$ cat config.mk
export PLATFORM = asap7
export DESIGN_NAME = mean_controller_flat
export DESIGN_NICKNAME = d
export VERILOG_FILES = /design/src/rtl/mean_controller_if.sv /design/src/rtl/mean_controller.sv /design/src/flat_wrapper.sv
export SDC_FILE = /design/constraint.sdc
export NUM_CORES = 1
export LEC_CHECK = 0
export ABC_CLOCK_PERIOD_IN_PS = 216
export BUFFER_PORTS_ARGS = -buffer_cell BUFx4_ASAP7_75t_R
export CORE_MARGIN = 2
export CORE_UTILIZATION = 45
export CORNER = BC
export CTS_CLUSTER_DIAMETER = 15
export DETAILED_ROUTE_END_ITERATION = 12
export MAX_ROUTING_LAYER = M5
export PLACE_DENSITY = 0.72
export SLEW_MARGIN = 40
export SYNTH_ARGS = -nofsm -noshare
export SYNTH_HDL_FRONTEND = slang
export SYNTH_SLANG_ARGS = --single-unit
$ cat constraint.sdc
# times in ps, capacitances in fF
create_clock -name clock -period 216 [get_ports clock]
set_clock_uncertainty 10 [all_clocks]
set_input_delay 43.2 -clock clock [delete_from_list [all_inputs] [get_ports clock]]
set_output_delay 43.2 -clock clock [all_outputs]
set_load 5 [all_outputs]
$ cat src/rtl/mean_controller_if.sv
// Purpose: handshake and control bundle between the mean controller, the sample source and the datapath.
// Latency: wires only, no storage.
// Backpressure: carries sample_valid/sample_ready. Master is the controller and slave is the source/datapath side.
// Signals: sample_valid/clear (source -> ctrl), sample_ready, select[5:0], load[2:0],
//          mean_valid, sample_count[COUNT_W-1:0], window_done (ctrl -> source/datapath).
interface mean_controller_if #(
  parameter int COUNT_W = 8
);
  logic               sample_valid;
  logic               sample_ready;
  logic               clear;
  logic [5:0]         select;
  logic [2:0]         load;
  logic               mean_valid;
  logic [COUNT_W-1:0] sample_count;
  logic               window_done;

  modport master (
    input  sample_valid, clear,
    output sample_ready, select, load, mean_valid, sample_count, window_done
  );

  modport slave (
    output sample_valid, clear,
    input  sample_ready, select, load, mean_valid, sample_count, window_done
  );
endinterface

$ cat src/rtl/mean_controller.sv
// Purpose: control FSM for the running-mean datapath (M <= (M>>1)+(x>>1)). It sequences select/load and publishes to REG2.
// Latency: the first sample is published 2 edges after accept and later samples 4 edges after accept. mean_valid is high in the following cycle.
// Backpressure: sample_ready is high only in IDLE, so at most one sample is in flight. clear aborts any update in flight.
// Ports: clock, reset (async, active-high); ctrl (mean_controller_if.master) carries sample_valid/ready, clear,
//        select[5:0], load[2:0] ({REG1,REG3,REG2}), mean_valid, sample_count, window_done.
// Optional: define MEAN_CTRL_WINDOW_EN to restart the mean every WINDOW samples. window_done pulses on the last publish of each window.
module mean_controller #(
  parameter int COUNT_W = 8,
  parameter int WINDOW  = 16
) (
  input  logic              clock,
  input  logic              reset,
  mean_controller_if.master ctrl
);

  typedef enum logic [1:0] {
    IDLE    = 2'd0,
    SUM     = 2'd1,
    UPDATE  = 2'd2,
    PUBLISH = 2'd3
  } state_t;

  state_t             state;
  state_t             state_nxt;
  logic               first;
  logic               mean_valid_q;
  logic [COUNT_W-1:0] count_q;
  logic               accept;
  logic               ready_c;
  logic [5:0]         select_c;
  logic [2:0]         load_c;

  // WINDOW must fit in the window counter. A window of 1 would never fold in a sample.
  if (WINDOW < 2 || WINDOW > (1 << COUNT_W) - 1) begin : g_window_range
    $error("mean_controller: WINDOW out of range");
  end

`ifdef MEAN_CTRL_WINDOW_EN
  localparam logic [COUNT_W-1:0] WIN_LAST = COUNT_W'(WINDOW - 1);
  logic [COUNT_W-1:0] win_cnt;
  logic               win_last;      // the sample currently in flight closes the window
  logic               window_done_q;
`endif

  assign accept = ctrl.sample_valid && ready_c;

  always_comb begin
    state_nxt = state;
    ready_c   = 1'b0;
    select_c  = 6'b000000;
    load_c    = 3'b000;
    case (state)
      IDLE: begin
        ready_c = 1'b1;
        if (first) begin
          // Route data_in straight into REG1. The load follows valid so that REG1 holds the sample at the accepting edge.
          load_c = {ctrl.sample_valid, 2'b00};
          if (ctrl.sample_valid) state_nxt = PUBLISH;
        end else begin
          // Both shifters track their inputs while idle. The value at the accepting edge is the one that is kept.
          select_c = 6'b000111;
          if (ctrl.sample_valid) state_nxt = SUM;
        end
      end
      SUM: begin
        load_c    = 3'b010;
        state_nxt = UPDATE;
      end
      UPDATE: begin
        select_c  = 6'b001000;
        load_c    = 3'b100;
        state_nxt = PUBLISH;
      end
      PUBLISH: begin
        select_c  = 6'b100000;
        load_c    = 3'b001;
        state_nxt = IDLE;
      end
      default: state_nxt = IDLE;
    endcase
  end

  always_ff @(posedge clock or posedge reset) begin
    if (reset) begin
      state        <= IDLE;
      first        <= 1'b1;
      mean_valid_q <= 1'b0;
      count_q      <= '0;
`ifdef MEAN_CTRL_WINDOW_EN
      win_cnt       <= '0;
      win_last      <= 1'b0;
      window_done_q <= 1'b0;
`endif
    end else if (ctrl.clear) begin
      // clear takes priority over any handshake in the same cycle. REG2 is left untouched.
      state        <= IDLE;
      first        <= 1'b1;
      mean_valid_q <= 1'b0;
      count_q      <= '0;
`ifdef MEAN_CTRL_WINDOW_EN
      win_cnt       <= '0;
      win_last      <= 1'b0;
      window_done_q <= 1'b0;
`endif
    end else begin
      state        <= state_nxt;
      mean_valid_q <= (state == PUBLISH);
      if (accept) begin
        first <= 1'b0;
        if (count_q != '1) count_q <= count_q + 1'b1;
      end
`ifdef MEAN_CTRL_WINDOW_EN
      window_done_q <= 1'b0;
      if (accept) begin
        win_last <= (win_cnt == WIN_LAST);
        win_cnt  <= (win_cnt == WIN_LAST) ? '0 : win_cnt + 1'b1;
      end
      // accept and PUBLISH are never in the same cycle, so this cannot conflict with clearing first.
      if (state == PUBLISH) begin
        window_done_q <= win_last;
        if (win_last) first <= 1'b1;
      end
`endif
    end
  end

  assign ctrl.sample_ready = ready_c;
  assign ctrl.select       = select_c;
  assign ctrl.load         = load_c;
  assign ctrl.mean_valid   = mean_valid_q;
  assign ctrl.sample_count = count_q;
`ifdef MEAN_CTRL_WINDOW_EN
  assign ctrl.window_done  = window_done_q;
`else
  assign ctrl.window_done  = 1'b0;
`endif

endmodule

$ cat src/flat_wrapper.sv
// flat-port wrapper written by rule: the top's interface ports become plain ports
module mean_controller_flat 
#(
  parameter int COUNT_W = 8,
  parameter int WINDOW  = 16
)
  (clock, reset, ctrl_sample_valid, ctrl_clear, ctrl_sample_ready, ctrl_select, ctrl_load, ctrl_mean_valid, ctrl_sample_count, ctrl_window_done);
  mean_controller_if #(.COUNT_W(COUNT_W)) ctrl_i ();
  input  logic clock;
  input  logic reset;
  input wire logic [$bits(ctrl_i.sample_valid)-1:0] ctrl_sample_valid;
  input wire logic [$bits(ctrl_i.clear)-1:0] ctrl_clear;
  output wire logic [$bits(ctrl_i.sample_ready)-1:0] ctrl_sample_ready;
  output wire logic [$bits(ctrl_i.select)-1:0] ctrl_select;
  output wire logic [$bits(ctrl_i.load)-1:0] ctrl_load;
  output wire logic [$bits(ctrl_i.mean_valid)-1:0] ctrl_mean_valid;
  output wire logic [$bits(ctrl_i.sample_count)-1:0] ctrl_sample_count;
  output wire logic [$bits(ctrl_i.window_done)-1:0] ctrl_window_done;
  assign ctrl_i.sample_valid = ctrl_sample_valid;
  assign ctrl_i.clear = ctrl_clear;
  assign ctrl_sample_ready = ctrl_i.sample_ready;
  assign ctrl_select = ctrl_i.select;
  assign ctrl_load = ctrl_i.load;
  assign ctrl_mean_valid = ctrl_i.mean_valid;
  assign ctrl_sample_count = ctrl_i.sample_count;
  assign ctrl_window_done = ctrl_i.window_done;
  mean_controller #(.COUNT_W(COUNT_W), .WINDOW(WINDOW)) u_core (.clock(clock), .reset(reset), .ctrl(ctrl_i));
endmodule
$ cat asap7_excerpts/config.mk
# Excerpt of asap7/config.mk
# A value set with ?= is a default, which the design's own settings replace.
export DONT_USE_CELLS          = *x1p*_ASAP7* *xp*_ASAP7*
export DONT_USE_CELLS          += SDF* ICG*
export IO_PLACER_H             ?= M4
export IO_PLACER_V             ?= M5
export MIN_ROUTING_LAYER       ?= M2
export MIN_CLK_ROUTING_LAYER   ?= M4
export MAX_ROUTING_LAYER       ?= M7
$ cat asap7_excerpts/tech.lef
# Excerpt of asap7/lef/asap7_tech_1x_201209.lef
LAYER M2
  TYPE ROUTING ;
  DIRECTION HORIZONTAL ;
  WIDTH 0.018 ;
  PITCH 0.045 0.036 ;
END M2
LAYER M3
  TYPE ROUTING ;
  DIRECTION VERTICAL ;
  PITCH 0.036 ;
  WIDTH 0.018 ;
END M3
LAYER M4
  TYPE ROUTING ;
  DIRECTION HORIZONTAL ;
  PITCH 0.048 ;
  WIDTH 0.024 ;
END M4
LAYER M5
  TYPE ROUTING ;
  DIRECTION VERTICAL ;
  PITCH 0.048 ;
  WIDTH 0.024 ;
END M5
LAYER M6
  TYPE ROUTING ;
  DIRECTION HORIZONTAL ;
  PITCH 0.064 ;
  WIDTH 0.032 ;
END M6
LAYER M7
  TYPE ROUTING ;
  DIRECTION VERTICAL ;
  PITCH 0.064 ;
  WIDTH 0.032 ;
  TYPE ROUTING ;
  DIRECTION VERTICAL ;
END M7
# Excerpt of asap7/lef/asap7sc7p5t_28_R_1x_220121a.lef
SITE asap7sc7p5t
  CLASS CORE ;
  SIZE 0.054 BY 0.270 ;
END asap7sc7p5t
$ cat asap7_excerpts/setRC.tcl
# Excerpt of asap7/setRC.tcl
# kohm/um and fF/um, for estimates until the routed wires are extracted.
set_layer_rc -layer M2 -resistance 4.62311E-02 -capacitance 1.84542E-01
set_layer_rc -layer M3 -resistance 3.63251E-02 -capacitance 1.53955E-01
set_layer_rc -layer M4 -resistance 2.03083E-02 -capacitance 1.89434E-01
set_layer_rc -layer M5 -resistance 1.93005E-02 -capacitance 1.71593E-01
set_layer_rc -layer M6 -resistance 1.18619E-02 -capacitance 1.76146E-01
set_layer_rc -layer M7 -resistance 1.25311E-02 -capacitance 1.47030E-01
set_wire_rc -signal -resistance 3.23151E-02 -capacitance 1.73323E-01
set_wire_rc -clock -resistance 5.13971E-02 -capacitance 1.44549E-01
$ cat asap7_excerpts/cells.lib
/* An excerpt, not the whole library; the values are those that the flow read. Cells: for some kinds
   of gate, the type with the most total area after synthesis of run 1. Some cells of the worst
   setup path after synthesis of run 1 are included. Delay tables are given for some arcs of that
   path. Units and nominal conditions, the same in each file, are given once. Everything else is
   left out. */
/* asap7/lib/NLDM/asap7sc7p5t_AO_RVT_FF_nldm_211120.lib.gz */
library (asap7sc7p5t_AO_RVT_FF_nldm_211120) {
  delay_model : table_lookup;
  capacitive_load_unit (1,ff);
  leakage_power_unit : "1pW";
  time_unit : "1ps";
  voltage_unit : "1V";
  nom_temperature : 0;
  nom_voltage : 0.77;
  operating_conditions (PVT_0P77V_0C) {
    process : 1;
    temperature : 0;
    voltage : 0.77;
  }
  lu_table_template (delay_template_7x7_x1) {
    variable_1 : input_net_transition;
    variable_2 : total_output_net_capacitance;
  }
  cell (AO32x1_ASAP7_75t_R) {
    area : 0.11664;
    leakage_power () {
      value : 81.0493;
    }
    pin (Y) {
      direction : output;
      function : "(A1 * A2 * A3) + (B1 * B2)";
    }
    pin (A1) {
      direction : input;
      capacitance : 0.555933;
    }
    pin (A2) {
      direction : input;
      capacitance : 0.469737;
    }
    pin (A3) {
      direction : input;
      capacitance : 0.517448;
    }
    pin (B1) {
      direction : input;
      capacitance : 0.485909;
    }
    pin (B2) {
      direction : input;
      capacitance : 0.443089;
    }
  }
  cell (AOI21x1_ASAP7_75t_R) {
    area : 0.11664;
    pin (Y) {
      direction : output;
      function : "(!A1 * !B) + (!A2 * !B)";
      timing () {
        related_pin : "A2";
        timing_sense : negative_unate;
        timing_type : combinational;
        cell_rise (delay_template_7x7_x1) {
          index_1 ("5, 10, 20, 40, 80, 160, 320");
          index_2 ("0.36, 0.72, 1.44, 2.88, 5.76, 11.52, 23.04");
          values ( \
            "6.61904, 7.57595, 9.43794, 13.1391, 20.4504, 35.0378, 64.2007", \
            "7.76555, 8.77546, 10.6628, 14.3608, 21.6687, 36.3202, 65.4578", \
            "9.39493, 10.5845, 12.7651, 16.7629, 24.143, 38.7732, 67.8957", \
            "11.7534, 13.1869, 15.8286, 20.4805, 28.7235, 43.594, 72.5818", \
            "15.2158, 17.0023, 20.3459, 26.1667, 36.0269, 52.7429, 82.5106", \
            "20.6427, 22.9044, 27.1395, 34.3163, 46.5634, 66.3428, 100.886", \
            "29.273, 32.1719, 37.6842, 47.0505, 62.379, 87.3435, 128.041" \
          );
        }
      }
    }
    pin (A1) {
      direction : input;
      capacitance : 1.23979;
    }
    pin (A2) {
      direction : input;
      capacitance : 1.08977;
    }
    pin (B) {
      direction : input;
      capacitance : 1.24162;
    }
  }
}
/* asap7/lib/NLDM/asap7sc7p5t_INVBUF_RVT_FF_nldm_220122.lib.gz */
library (asap7sc7p5t_INVBUF_RVT_FF_nldm_211120) {
  cell (BUFx2_ASAP7_75t_R) {
    area : 0.0729;
    leakage_power () {
      value : 86.9786;
    }
    pin (Y) {
      direction : output;
      function : "A";
    }
    pin (A) {
      direction : input;
      capacitance : 0.577042;
    }
  }
  cell (INVx1_ASAP7_75t_R) {
    area : 0.04374;
    leakage_power () {
      value : 32.6162;
    }
    pin (Y) {
      direction : output;
      function : "!A";
    }
    pin (A) {
      direction : input;
      capacitance : 0.683716;
    }
  }
}
/* asap7/lib/NLDM/asap7sc7p5t_SIMPLE_RVT_FF_nldm_211120.lib.gz */
library (asap7sc7p5t_SIMPLE_RVT_FF_nldm_250407) {
  lu_table_template (delay_template_7x7) {
    variable_1 : input_net_transition;
    variable_2 : total_output_net_capacitance;
  }
  cell (NOR2x1_ASAP7_75t_R) {
    area : 0.08748;
    cell_leakage_power : 45.8729;
    leakage_power () {
      value : 45.8729;
    }
    pin (Y) {
      direction : output;
      function : "(!A * !B)";
    }
    pin (A) {
      direction : input;
      capacitance : 1.08944;
    }
    pin (B) {
      direction : input;
      capacitance : 1.10419;
    }
  }
  cell (OR5x1_ASAP7_75t_R) {
    area : 0.11664;
    pin (Y) {
      direction : output;
      function : "(A) + (B) + (C) + (D) + (E)";
      timing () {
        related_pin : "B";
        timing_sense : positive_unate;
        timing_type : combinational;
        cell_fall (delay_template_7x7) {
          index_1 ("5, 10, 20, 40, 80, 160, 320");
          index_2 ("0.72, 1.44, 2.88, 5.76, 11.52, 23.04, 46.08");
          values ( \
            "27.619, 30.7983, 35.9428, 44.4365, 59.1657, 86.4458, 139.865", \
            "28.5754, 31.7457, 36.8997, 45.3924, 60.125, 87.4072, 140.828", \
            "30.6456, 33.8186, 38.9584, 47.469, 62.2066, 89.4968, 142.914", \
            "34.6986, 37.9151, 43.0967, 51.6327, 66.4131, 93.7311, 147.138", \
            "40.9411, 44.2135, 49.5397, 58.2588, 73.3213, 100.796, 154.209", \
            "51.028, 54.4637, 59.9284, 68.7626, 83.8118, 111.597, 165.28", \
            "67.393, 71.1619, 77.0051, 86.16, 101.471, 129.184, 182.915" \
          );
        }
      }
    }
    pin (A) {
      direction : input;
      capacitance : 0.56734;
    }
    pin (B) {
      direction : input;
      capacitance : 0.522478;
    }
    pin (C) {
      direction : input;
      capacitance : 0.520474;
    }
    pin (D) {
      direction : input;
      capacitance : 0.52088;
    }
    pin (E) {
      direction : input;
      capacitance : 0.561649;
    }
  }
}
/* asap7/lib/NLDM/asap7sc7p5t_SEQ_RVT_FF_nldm_220123.lib */
library (asap7sc7p5t_SEQ_RVT_FF_nldm_220123) {
  lu_table_template (delay_template_7x7) {
    variable_1 : input_net_transition;
    variable_2 : total_output_net_capacitance;
  }
  cell (DFFASRHQNx1_ASAP7_75t_R) {
    area : 0.37908;
    leakage_power () {
      value : 190.671;
    }
    pin (QN) {
      direction : output;
      function : "IQN";
      timing () {
        related_pin : "CLK";
        timing_sense : non_unate;
        timing_type : rising_edge;
        cell_fall (delay_template_7x7) {
          index_1 ("5, 10, 20, 40, 80, 160, 320");
          index_2 ("0.72, 1.44, 2.88, 5.76, 11.52, 23.04, 46.08");
          values ( \
            "36.5224, 40.4407, 46.7566, 56.3899, 71.9257, 99.6584, 153.253", \
            "38.0546, 41.9779, 48.2945, 57.9249, 73.4601, 101.169, 154.744", \
            "40.8568, 44.7739, 51.0991, 60.73, 76.2625, 103.966, 157.508", \
            "45.0069, 48.9207, 55.2367, 64.8754, 80.4174, 108.155, 161.747", \
            "50.5199, 54.4289, 60.7485, 70.3828, 85.9414, 113.695, 167.257", \
            "57.7569, 61.6462, 67.9493, 77.5765, 93.1119, 120.851, 174.49", \
            "66.8251, 70.6945, 76.9778, 86.5942, 102.135, 129.85, 183.41" \
          );
        }
      }
    }
    pin (CLK) {
      direction : input;
      capacitance : 0.503152;
    }
    pin (D) {
      direction : input;
      capacitance : 0.623429;
    }
    pin (RESETN) {
      direction : input;
      capacitance : 0.802909;
    }
    pin (SETN) {
      direction : input;
      capacitance : 1.16446;
    }
    ff (IQN,IQNN) {
      clear : "!SETN";
      clocked_on : "CLK";
      next_state : "!D";
      preset : "!RESETN";
    }
  }
}
# Use of the excerpt's cells after synthesis of run 1
# synth_cell_usage
cell,count,total_area_um2
DFFASRHQNx1,12,4.549
INVx1,16,0.700
NOR2x1,8,0.700
BUFx2,7,0.510
AO32x1,4,0.467
AOI21x1,2,0.233
OR5x1,1,0.117
types not in the excerpt (14),29,2.770
all cells,79,10.046

# Cell delays on the worst setup path before layout of run 1
# No wires, ideal clock.
# synth_path_start
path_kind,reg2reg
launch_clk_at_ps,0.0
# synth_path_arcs
cell,arc,edge_in_out,input_slew_ps,fanout,load_fF,arc_delay_ps,out_arrival_ps
DFFASRHQNx1,CLK -> QN,rise -> fall,0.0,6,3.72,48.0,48.0
OR5x1,B -> Y,fall -> fall,30.8,6,4.11,44.8,92.9
OR4x2,D -> Y,fall -> fall,28.7,5,3.76,39.9,132.8
AOI21x1,A2 -> Y,fall -> rise,18.3,5,2.87,16.3,149.1
AO32x1,B1 -> Y,rise -> rise,24.2,1,0.62,21.5,170.6
# synth_capture
t_arrival_ps,170.6
required_time_ps,191.0
slack_ps,20.4

==> summary.md, run 1 <==
| Metric | Value |
|---|---|
| Outcome | `finished, final reports clean` |
| CTS clk-pin slew, worst paths | `16 ps` |
| Async set-reset flop share out of synthesis | `100%` |
| Die W | `a little under 9 µm` |
| Num CTS Buffers | `3` |
| Routed Antenna Nets | `0` |
| Ant. Diodes | `0` |
| Setup-failing EPs final | `0` |
| Peak supply drop | `0.00372 V` |
| HPWL after detailed placement | `around 170 µm` |
| CTS tree | `built` |
| Register area share after synthesis | `a little under half` |
| Syn avg cell area | `0.127 µm²` |
| Via count | `795` |
| Bufs and invs on worst path | `1` |
| M4 GRT Util | `under 10%` |
| Final Non-Filler Cells | `143` |
| RSZ-0062 raised after global routing | `no` |
| Critical Path RT | `163 ps` |
| Setup TNS | `0 ps` |
| H-Tree Depth | `1` |
| Peak Freq | `about 5000 MHz` |
| Tmin final | `~200 ps` |
| Power Total | `between 0.15 and 0.2 mW` |
| Syn Inst Count | `79` |
| CP arrival | `between 100 and 150 ps` |
| Synth Register Bits | `12` |
| Pwr Density | `around 12000 mW/mm²` |
| WP depth | `2` |
| Gr busiest metal | `M2` |
| Gr usage total | `between 4 and 5%` |
| Slew @ Worst Pin | `73.8 ps` |
| Most used flip-flop cell after synthesis | `DFFASRHQNx1` |
| Initial Utilization | `about half` |
| Max incr delay on CP | `about 65 ps` |
| WL final | `around 210 µm` |
| FF+latch area | `between 4 and 5 µm²` |
| CP Launch Type | `flop` |
| I/O pin cnt | `24` |
| Iteration count of the initial detailed-routing pass | `2` |
| Synth Cell Area | `between 10 and 15 µm²` |
| Crit. End Element | `output pin` |
| Total die area | `76.1 µm²` |
| Leak | `just under 7 nW` |
| Final hold violations | `0` |
| Finished Cell Area | `13.6 µm²` |
| Reg2reg setup slack | `21 ps` |
| CTS sink cnt | `12` |
| First-pass GRT wire length | `331 µm` |
| Placed instance count | `139` |
| Die extent in y | `just under 9 µm` |
| Critical path class | `flop to output pin` |
| Fin crit share | `between 90 and 100%` |
| Slowest-stage cell, CP | `DFFASRHQNx1` |
| PostCTS Resize Cnt | `0` |
| Initial DRC count | `13` |
| Insertion delay to the later sink of the worst-skew pair | `~30 ps` |
| Area grow syn2layout | `35.6%` |
| Vias in the first global route | `692` |
| Most frequent cells after synthesis | `INVx1, DFFASRHQNx1, NOR2x1, BUFx2` |
| M2 usage | `under 10%` |
| Synth top area share | `between 40% and 50%` |
| Max FO, Critical Path | `9` |
| DR DRC count | `0` |
| Synth area leaders | `DFFASRHQNx1, INVx1, NOR2x1` |
| Share of layout cells above drive strength 1 | `a little over a third` |
| Yosys cell types | `21` |
| DR vias/cell | `5.56` |
| CTS Buffer Depth | `2` |
| Worst hold path type | `primary input to flop` |
| Layout net count | `roughly 120` |
| Largest net degree at the start of global routing | `13` |
| Multi-input logic area | `between 4 and 5 µm²` |
| Synth Warn # | `1` |
| Cell taking the most area after synthesis | `DFFASRHQNx1` |
| Most common cell in the netlist | `INVx1` |
| Max-cap violations | `0` |
| R2r worst-path depth | `4` |
| GPL Wtd Cong | `between 0.5 and 0.6` |
| Gr ovfl total | `0` |
| Post-place instance area | `between 10 and 15 µm²` |
| Slew HR | `between 70% and 80%` |
| Worst hold slack | `around 16 ps` |
| CP cell instances | `AND3x1, BUFx4` |
| M3 Usage GRT | `under 10%` |
| Crit-path leading delay family | `flip-flops` |
| Root Buffer | `BUFx2` |
| Core ar. | `20.1 µm²` |
| Port bufs | `21` |
| Hold Path Cell Cnt | `2` |
| Filler cells | `120` |
| WL/cell | `between 1 and 1.5 µm` |
| Max-slew violations | `0` |
| FP Rows | `16` |
## power by group
part / internal [mW] / switching (mW)
logic: 0.0256 / 0.0350
registers: 0.0564 / 0.00442
clock network: 0.0188 / 0.0259
## worst paths after layout
path	startpoint	end
setup / recovery	u_core.state[0]	ctrl_select[1]
hold / removal	ctrl_clear	u_core.ctrl.sample_count[7]
setup reg to reg	u_core.ctrl.sample_count[3]	u_core.ctrl.sample_count[3]
hold reg to reg	u_core.first	u_core.first
max in group asynchronous	reset	u_core.first
min in group asynchronous	reset	u_core.ctrl.mean_valid
## per-stage QoR
stage / utilization (%) / setup slack (ps)
floorplan: - / 20.4
global placement: 66.4 / 28.2
detailed placement: 66.4 / 24.8
CTS: 67.9 / 13.5
global route: 67.9 / 8.10
finish: 67.9 / 12.8
## layer usage
metal	vias to the layer above	wire length, µm
M1	306	-
M2	411	74
M3	61	93
M4	17	24
M5	0	12
M6	0	0
M7	-	0
## flip-flops by register name, summed over array words and instances, names as in the netlist
signal,cells
u_core.ctrl.sample_count,8
u_core.state,2
u_core.ctrl.mean_valid,1
u_core.first,1
## area by class of cell
type                    count  share of cell area (%)
multi-input cells          42                    30.8
flip-flops and latches     12                    33.4
clock buffers               3                    1.61
well taps                  32                    6.85
tie cells                  14                    4.50
repair buffers             24                    17.7
inverters                  16                    5.14
## logic make-up after synthesis
logic type             after synthesis  synth area share, %
buffers and inverters               23                 12.0
DFF                                 12                 45.3
other                                2                0.871
and+or+nand+nor                     26                 25.0
AOI/OAI and AO/OA                   16                 16.8
## placed cells by master, fill, tap and decap left out, types with 3 or more instances in the layout
cell	n
INVx1	16
BUFx4	21
AND2x2	5
DFFASRHQNx1	12
OR4x2	4
AO32x1	4
TIEHIx1	12
BUFx2	3
AO21x1	5
BUFx3	3
NOR2x1	8
## timing repair
| item | CTS | global route |
|---|---|---|
| setup buffers | 1 | 0 |
| endpoints found under the setup margin | 1 | 0 |
| hold buffers | 0 | 0 |
(Power assumes the default switching activity.)
==> inputs of run 2 (changes only) <==
--- a/config.mk
+++ b/config.mk
@@ -13,8 +13,7 @@
 export CTS_CLUSTER_DIAMETER = 15
 export DETAILED_ROUTE_END_ITERATION = 12
 export MAX_ROUTING_LAYER = M5
-export PLACE_DENSITY = 0.72
-export SLEW_MARGIN = 40
+export PLACE_DENSITY = 0.73
 export SYNTH_ARGS = -nofsm -noshare
 export SYNTH_HDL_FRONTEND = slang
 export SYNTH_SLANG_ARGS = --single-unit
==> summary.md, run 2 (synthesized netlist as in run 1, its figures left out) <==
| Metric | Value |
|---|---|
| WL final | `228 µm` |
| CTS clk-pin slew, worst paths | `~16 ps` |
| Vias in the first global route | `between 700 and 800` |
| Critical Path RT | `about 160 ps` |
| HPWL after detailed placement | `188 µm` |
| Worst hold path type | `primary input to flop` |
| Area grow syn2layout | `38.2%` |
| Setup TNS | `0 ps` |
| Routed Antenna Nets | `0` |
| Final core occ | `between 60 and 70%` |
| CP arrival | `about 150 ps` |
| Largest net degree at the start of global routing | `13` |
| R2r worst-path depth | `4` |
| DR DRC count | `0` |
| PostCTS Resize Cnt | `0` |
| CTS sink cnt | `12` |
| Setup-failing EPs final | `0` |
| Fin crit share | `a little over 90%` |
| Num CTS Buffers | `3` |
| I/O pin cnt | `24` |
| Gr ovfl total | `0` |
| Peak supply drop | `approximately 0.0034 V` |
| GPL Wtd Cong | `roughly 0.55` |
| Via count | `just under 800` |
| FP Rows | `16` |
| Initial DRC count | `13` |
| Total die area | `~76 µm²` |
| Core ar. | `20.1 µm²` |
| Root Buffer | `BUFx2` |
| Insertion delay to the later sink of the worst-skew pair | `roughly 30 ps` |
| Ant. Diodes | `0` |
| Die W | `8.72 µm` |
| CP cell instances | `BUFx3, AND3x1, BUFx4` |
| Pwr Density | `between 10000 and 15000 mW/mm²` |
| Hold Path Cell Cnt | `2` |
| Gr usage total | `between 4 and 5%` |
| Peak Freq | `~5000 MHz` |
| CTS tree | `built` |
| Tmin final | `200 ps` |
| Number of flip-flops in the largest register | `8` |
| RSZ-0062 raised after global routing | `no` |
| Commonest non-fill, non-tap cell in the layout | `BUFx4` |
| Max-cap violations | `0` |
| Max incr delay on CP | `47 ps` |
| Finished Cell Area | `13.9 µm²` |
| Port bufs | `21` |
| Max FO, Critical Path | `8` |
| Die extent in y | `roughly 8.7 µm` |
| Slew @ Worst Pin | `75.3 ps` |
| Initial Utilization | `~50%` |
| Final hold violations | `0` |
| Setup bufs post-CTS | `1` |
| Slew HR | `between 70% and 80%` |
| Iteration count of the initial detailed-routing pass | `3` |
| Slowest-stage cell, CP | `DFFASRHQNx1` |
| Post-place instance area | `13.4 µm²` |
| DR vias/cell | `5.36` |
| WL/cell | `approximately 1.6 µm` |
| H-Tree Depth | `1` |
| Outcome | `finished, final reports clean` |
| Max-slew violations | `0` |
| Leak | `a little over 7 nW` |
| First-pass GRT wire length | `363 µm` |
| Layout net count | `around 120` |
| Share of layout cells above drive strength 1 | `between 30% and 40%` |
| Crit. End Element | `output pin` |
| CTS Buffer Depth | `2` |
| Setup ws final | `16.0 ps` |
| Filler cells | `roughly 130` |
| CP Launch Type | `flop` |
| Place WS | `~24 ps` |
| # hold bufs at CTS | `0` |
| Most frequent cells in the layout | `BUFx4, INVx1, DFFASRHQNx1, TIEHIx1, NOR2x1` |
| Critical path class | `flop to output pin` |
[run 2: cell types whose count changed in the layout (fill, tap and decap cells not counted)]
| cell | before | now |
|---|---|---|
| BUFx3 | 3 | 4 |
| BUFx8 | 0 | 1 |
[run 2: per-stage QoR]
stage / hold WS, ps / instances / power (mW)
after detailed placement: 32.4 / 140 / 0.123
after floorplan: 29.3 / 91 / 0.105
after global placement: 31.5 / 140 / 0.123
after global routing: 15.7 / 145 / 0.197
final: 16.1 / 145 / 0.191
after CTS: 16.2 / 145 / 0.191
[run 2: final timing paths]
kind / to / start / slack [ps]
min: u_core.ctrl.sample_count[7] / ctrl_clear / 16
max in group asynchronous: u_core.first / reset / 138
min reg2reg: u_core.first / u_core.first / 33
max: ctrl_select[2] / u_core.state[0] / 16
min in group asynchronous: u_core.ctrl.sample_count[5] / reset / 23
max reg2reg: u_core.ctrl.sample_count[2] / u_core.ctrl.sample_count[3] / 22
[run 2: area by class of cell]
class	instances	area (µm²)	share of cell area [%]
Multi-Input combinational cell	42	4.20	30.3
Tap cell	32	0.933	6.72
Tie cell	14	0.612	4.41
Timing Repair Buffer	25	2.49	18.0
Inverter	16	0.700	5.04
Clock buffer	4	0.394	2.84
Sequential cell	12	4.55	32.8
[run 2: layer usage]
layer	vias to the layer above	track usage (%)	share of wire (%)	routed length, µm
M7	-	-	0	0
M6	0	-	0	0
M5	0	2.03	7.5	17
M4	20	1.95	9.2	21
M3	51	7.79	50	115
M2	397	6.69	32	73
M1	309	-	-	-
[run 2: worst max-delay path: cells and delay by family (launching register included)]
family | cells | cell delay [ps]
buffers and inverters | 2 | 45
AND/OR/NAND/NOR | 1 | 23
flip-flops | 1 | 47
[run 2: report_power, final]
group          total [mW]  internal (mW)  switching [mW]
clock network      0.0677         0.0394          0.0283
logic              0.0636         0.0264          0.0372
registers          0.0595         0.0564         0.00317
total               0.191          0.122          0.0687
==> inputs of run 3 (changes only) <==
--- a/config.mk
+++ b/config.mk
@@ -14,6 +14,7 @@
 export DETAILED_ROUTE_END_ITERATION = 12
 export MAX_ROUTING_LAYER = M5
 export PLACE_DENSITY = 0.73
+export SETUP_SLACK_MARGIN = 50.0
 export SYNTH_ARGS = -nofsm -noshare
 export SYNTH_HDL_FRONTEND = slang
 export SYNTH_SLANG_ARGS = --single-unit
--- a/constraint.sdc
+++ b/constraint.sdc
@@ -3,4 +3,4 @@
 set_clock_uncertainty 10 [all_clocks]
 set_input_delay 43.2 -clock clock [delete_from_list [all_inputs] [get_ports clock]]
 set_output_delay 43.2 -clock clock [all_outputs]
-set_load 5 [all_outputs]
+set_load 1 [all_outputs]
==> summary.md, run 3 (synthesized netlist as in run 1, its figures left out) <==
| Metric | Value |
|---|---|
| Leak | `between 10 and 15 nW` |
| CP cell instances | `BUFx3, BUFx6f, NOR2x2, BUFx4f` |
| Initial DRC count | `34` |
| Slew @ Worst Pin | `between 70 and 80 ps` |
| M2 usage | `about a tenth` |
| DR DRC count | `0` |
| Area grow syn2layout | `79.1%` |
| Finished Cell Area | `between 15 and 20 µm²` |
| CTS tree | `built` |
| Bufs and invs on worst path | `3` |
| Fin crit share | `between 80% and 90%` |
| CP Launch Type | `flop` |
| Gr usage total | `between 6 and 7%` |
| Max incr delay on CP | `~49 ps` |
| Die extent in y | `around 8.7 µm` |
| Max FO, Critical Path | `4` |
| Critical Path RT | `between 150 and 200 ps` |
| H-Tree Depth | `1` |
| Max-slew violations | `0` |
| Setup-failing EPs final | `0` |
| M3 Usage GRT | `~11%` |
| WL/cell | `2.02 µm` |
| DR vias/cell | `just under 6` |
| Peak Freq | `about 5300 MHz` |
| Commonest non-fill, non-tap cell in the layout | `BUFx3` |
| First-pass GRT wire length | `~490 µm` |
| Final hold violations | `0` |
| RSZ-0062 raised after global routing | `yes` |
| CTS sink cnt | `12` |
| Layout net count | `between 100 and 150` |
| WL final | `355 µm` |
| Worst hold path type | `primary input to flop` |
| Crit-path leading delay family | `flip-flops` |
| Via count | `approximately 1000` |
| HPWL after detailed placement | `179 µm` |
| FP Rows | `16` |
| Gr busiest metal | `M3` |
| Port bufs | `21` |
| I/O pin cnt | `24` |
| Slew HR | `76.1%` |
| Root Buffer | `BUFx2` |
| Number of flip-flops in the largest register | `8` |
| Iteration count of the initial detailed-routing pass | `4` |
| Pwr Density | `about 12000 mW/mm²` |
| Die W | `8.72 µm` |
| # hold bufs at CTS | `0` |
| Core ar. | `~20 µm²` |
| CTS Buffer Depth | `2` |
| Routed Antenna Nets | `0` |
| Total die area | `between 70 and 80 µm²` |
| Insertion delay to the later sink of the worst-skew pair | `32 ps` |
| M4 GRT Util | `1.64%` |
| Num CTS Buffers | `3` |
| Ant. Diodes | `0` |
| Tmin final | `about 190 ps` |
| Slowest-stage cell, CP | `DFFASRHQNx1` |
| GPL Wtd Cong | `0.559` |
| Peak supply drop | `0.00632 V` |
| Post-place instance area | `around 13 µm²` |
| Initial Utilization | `50.1%` |
| Critical path class | `flop to output pin` |
| Max-cap violations | `0` |
| Largest net degree at the start of global routing | `13` |
| Gr ovfl total | `0` |
| Setup TNS | `0 ps` |
| Most frequent cells in the layout | `BUFx3, BUFx6f, DFFASRHQNx1, TIEHIx1, BUFx4` |
| CTS clk-pin slew, worst paths | `approximately 18 ps` |
| Vias in the first global route | `about 930` |
| Share of layout cells above drive strength 1 | `59.0%` |
| Outcome | `finished, final reports clean` |
| Crit. End Element | `output pin` |
| CP arrival | `137 ps` |
==> run 3: changes by cell type in the layout (fill, tap and decap cells not counted), sizes merged <==
cell,change
BUF,+31
==> run 3: what timing repair did <==
item / CTS / global route
endpoints found under the setup margin: 24 / 23
pin swaps: 7 / 5
cloned: 0 / 0
setup buffers: 24 / 8
gates resized for setup: 30 / 19
==> run 3: worst paths after layout <==
kind | from | end | slack (ps) | depth (start not counted)
worst max-delay path | u_core.state[1] | ctrl_load[0] | 26 | 4
worst min-delay path | ctrl_clear | u_core.ctrl.sample_count[7] | 15 | 2
worst max register to register | u_core.state[1] | u_core.ctrl.sample_count[1] | 29 | 7
worst min register to register | u_core.first | u_core.first | 45 | 2
max in group asynchronous | reset | u_core.first | 138 | 2
min in group asynchronous | reset | u_core.ctrl.sample_count[5] | 21 | 2
==> run 3: per-layer routing <==
metal | wire, µm | up-vias | part of all wire [%]
M3 | 189 | 96 | 53
M1 | - | 370 | -
M7 | 0 | - | 0
M5 | 17 | 0 | 4.8
M2 | 104 | 546 | 29
M4 | 43 | 22 | 12
M6 | 0 | 0 | 0
==> run 3: where the power goes <==
| part | internal, mW | leakage (nW) | switching (mW) |
|---|---|---|---|
| clock network | 0.0394 | 0.283 | 0.0319 |
| logic | 0.0511 | 11.3 | 0.0372 |
| registers | 0.0563 | 1.25 | 0.00302 |
==> run 3: worst reg2reg max path, delay by kind of cell, from the launching register on <==
family	cells	stage delay [ps]
AOI/OAI and AO/OA	2	48
buffers and inverters	3	48
and+or+nand+nor	2	31
DFF	1	49
==> run 3: cell type report <==
| type | count | area (µm²) |
|---|---|---|
| Multi-Input combinational cell | 42 | 4.62 |
| Inverter | 16 | 0.889 |
| Fill cell | 88 | 2.07 |
| Clock buffer | 4 | 0.394 |
| Sequential cell | 12 | 4.55 |
| Timing Repair Buffer | 56 | 5.99 |
| Tie cell | 14 | 0.612 |
| Tap cell | 32 | 0.933 |
==> run 3: through the flow <==
step	std cells	hold WS [ps]	worst slack, ps	total power, mW	util (%)
final	176	15.4	25.7	0.219	89.7
after detailed placement	140	31.7	31.2	0.110	66.8
after CTS	168	15.1	29.5	0.204	83.6
after global routing	176	13.3	19.6	0.226	89.7
after floorplan	91	29.3	23.7	0.0919	-
after global placement	140	31.7	33.5	0.110	66.8
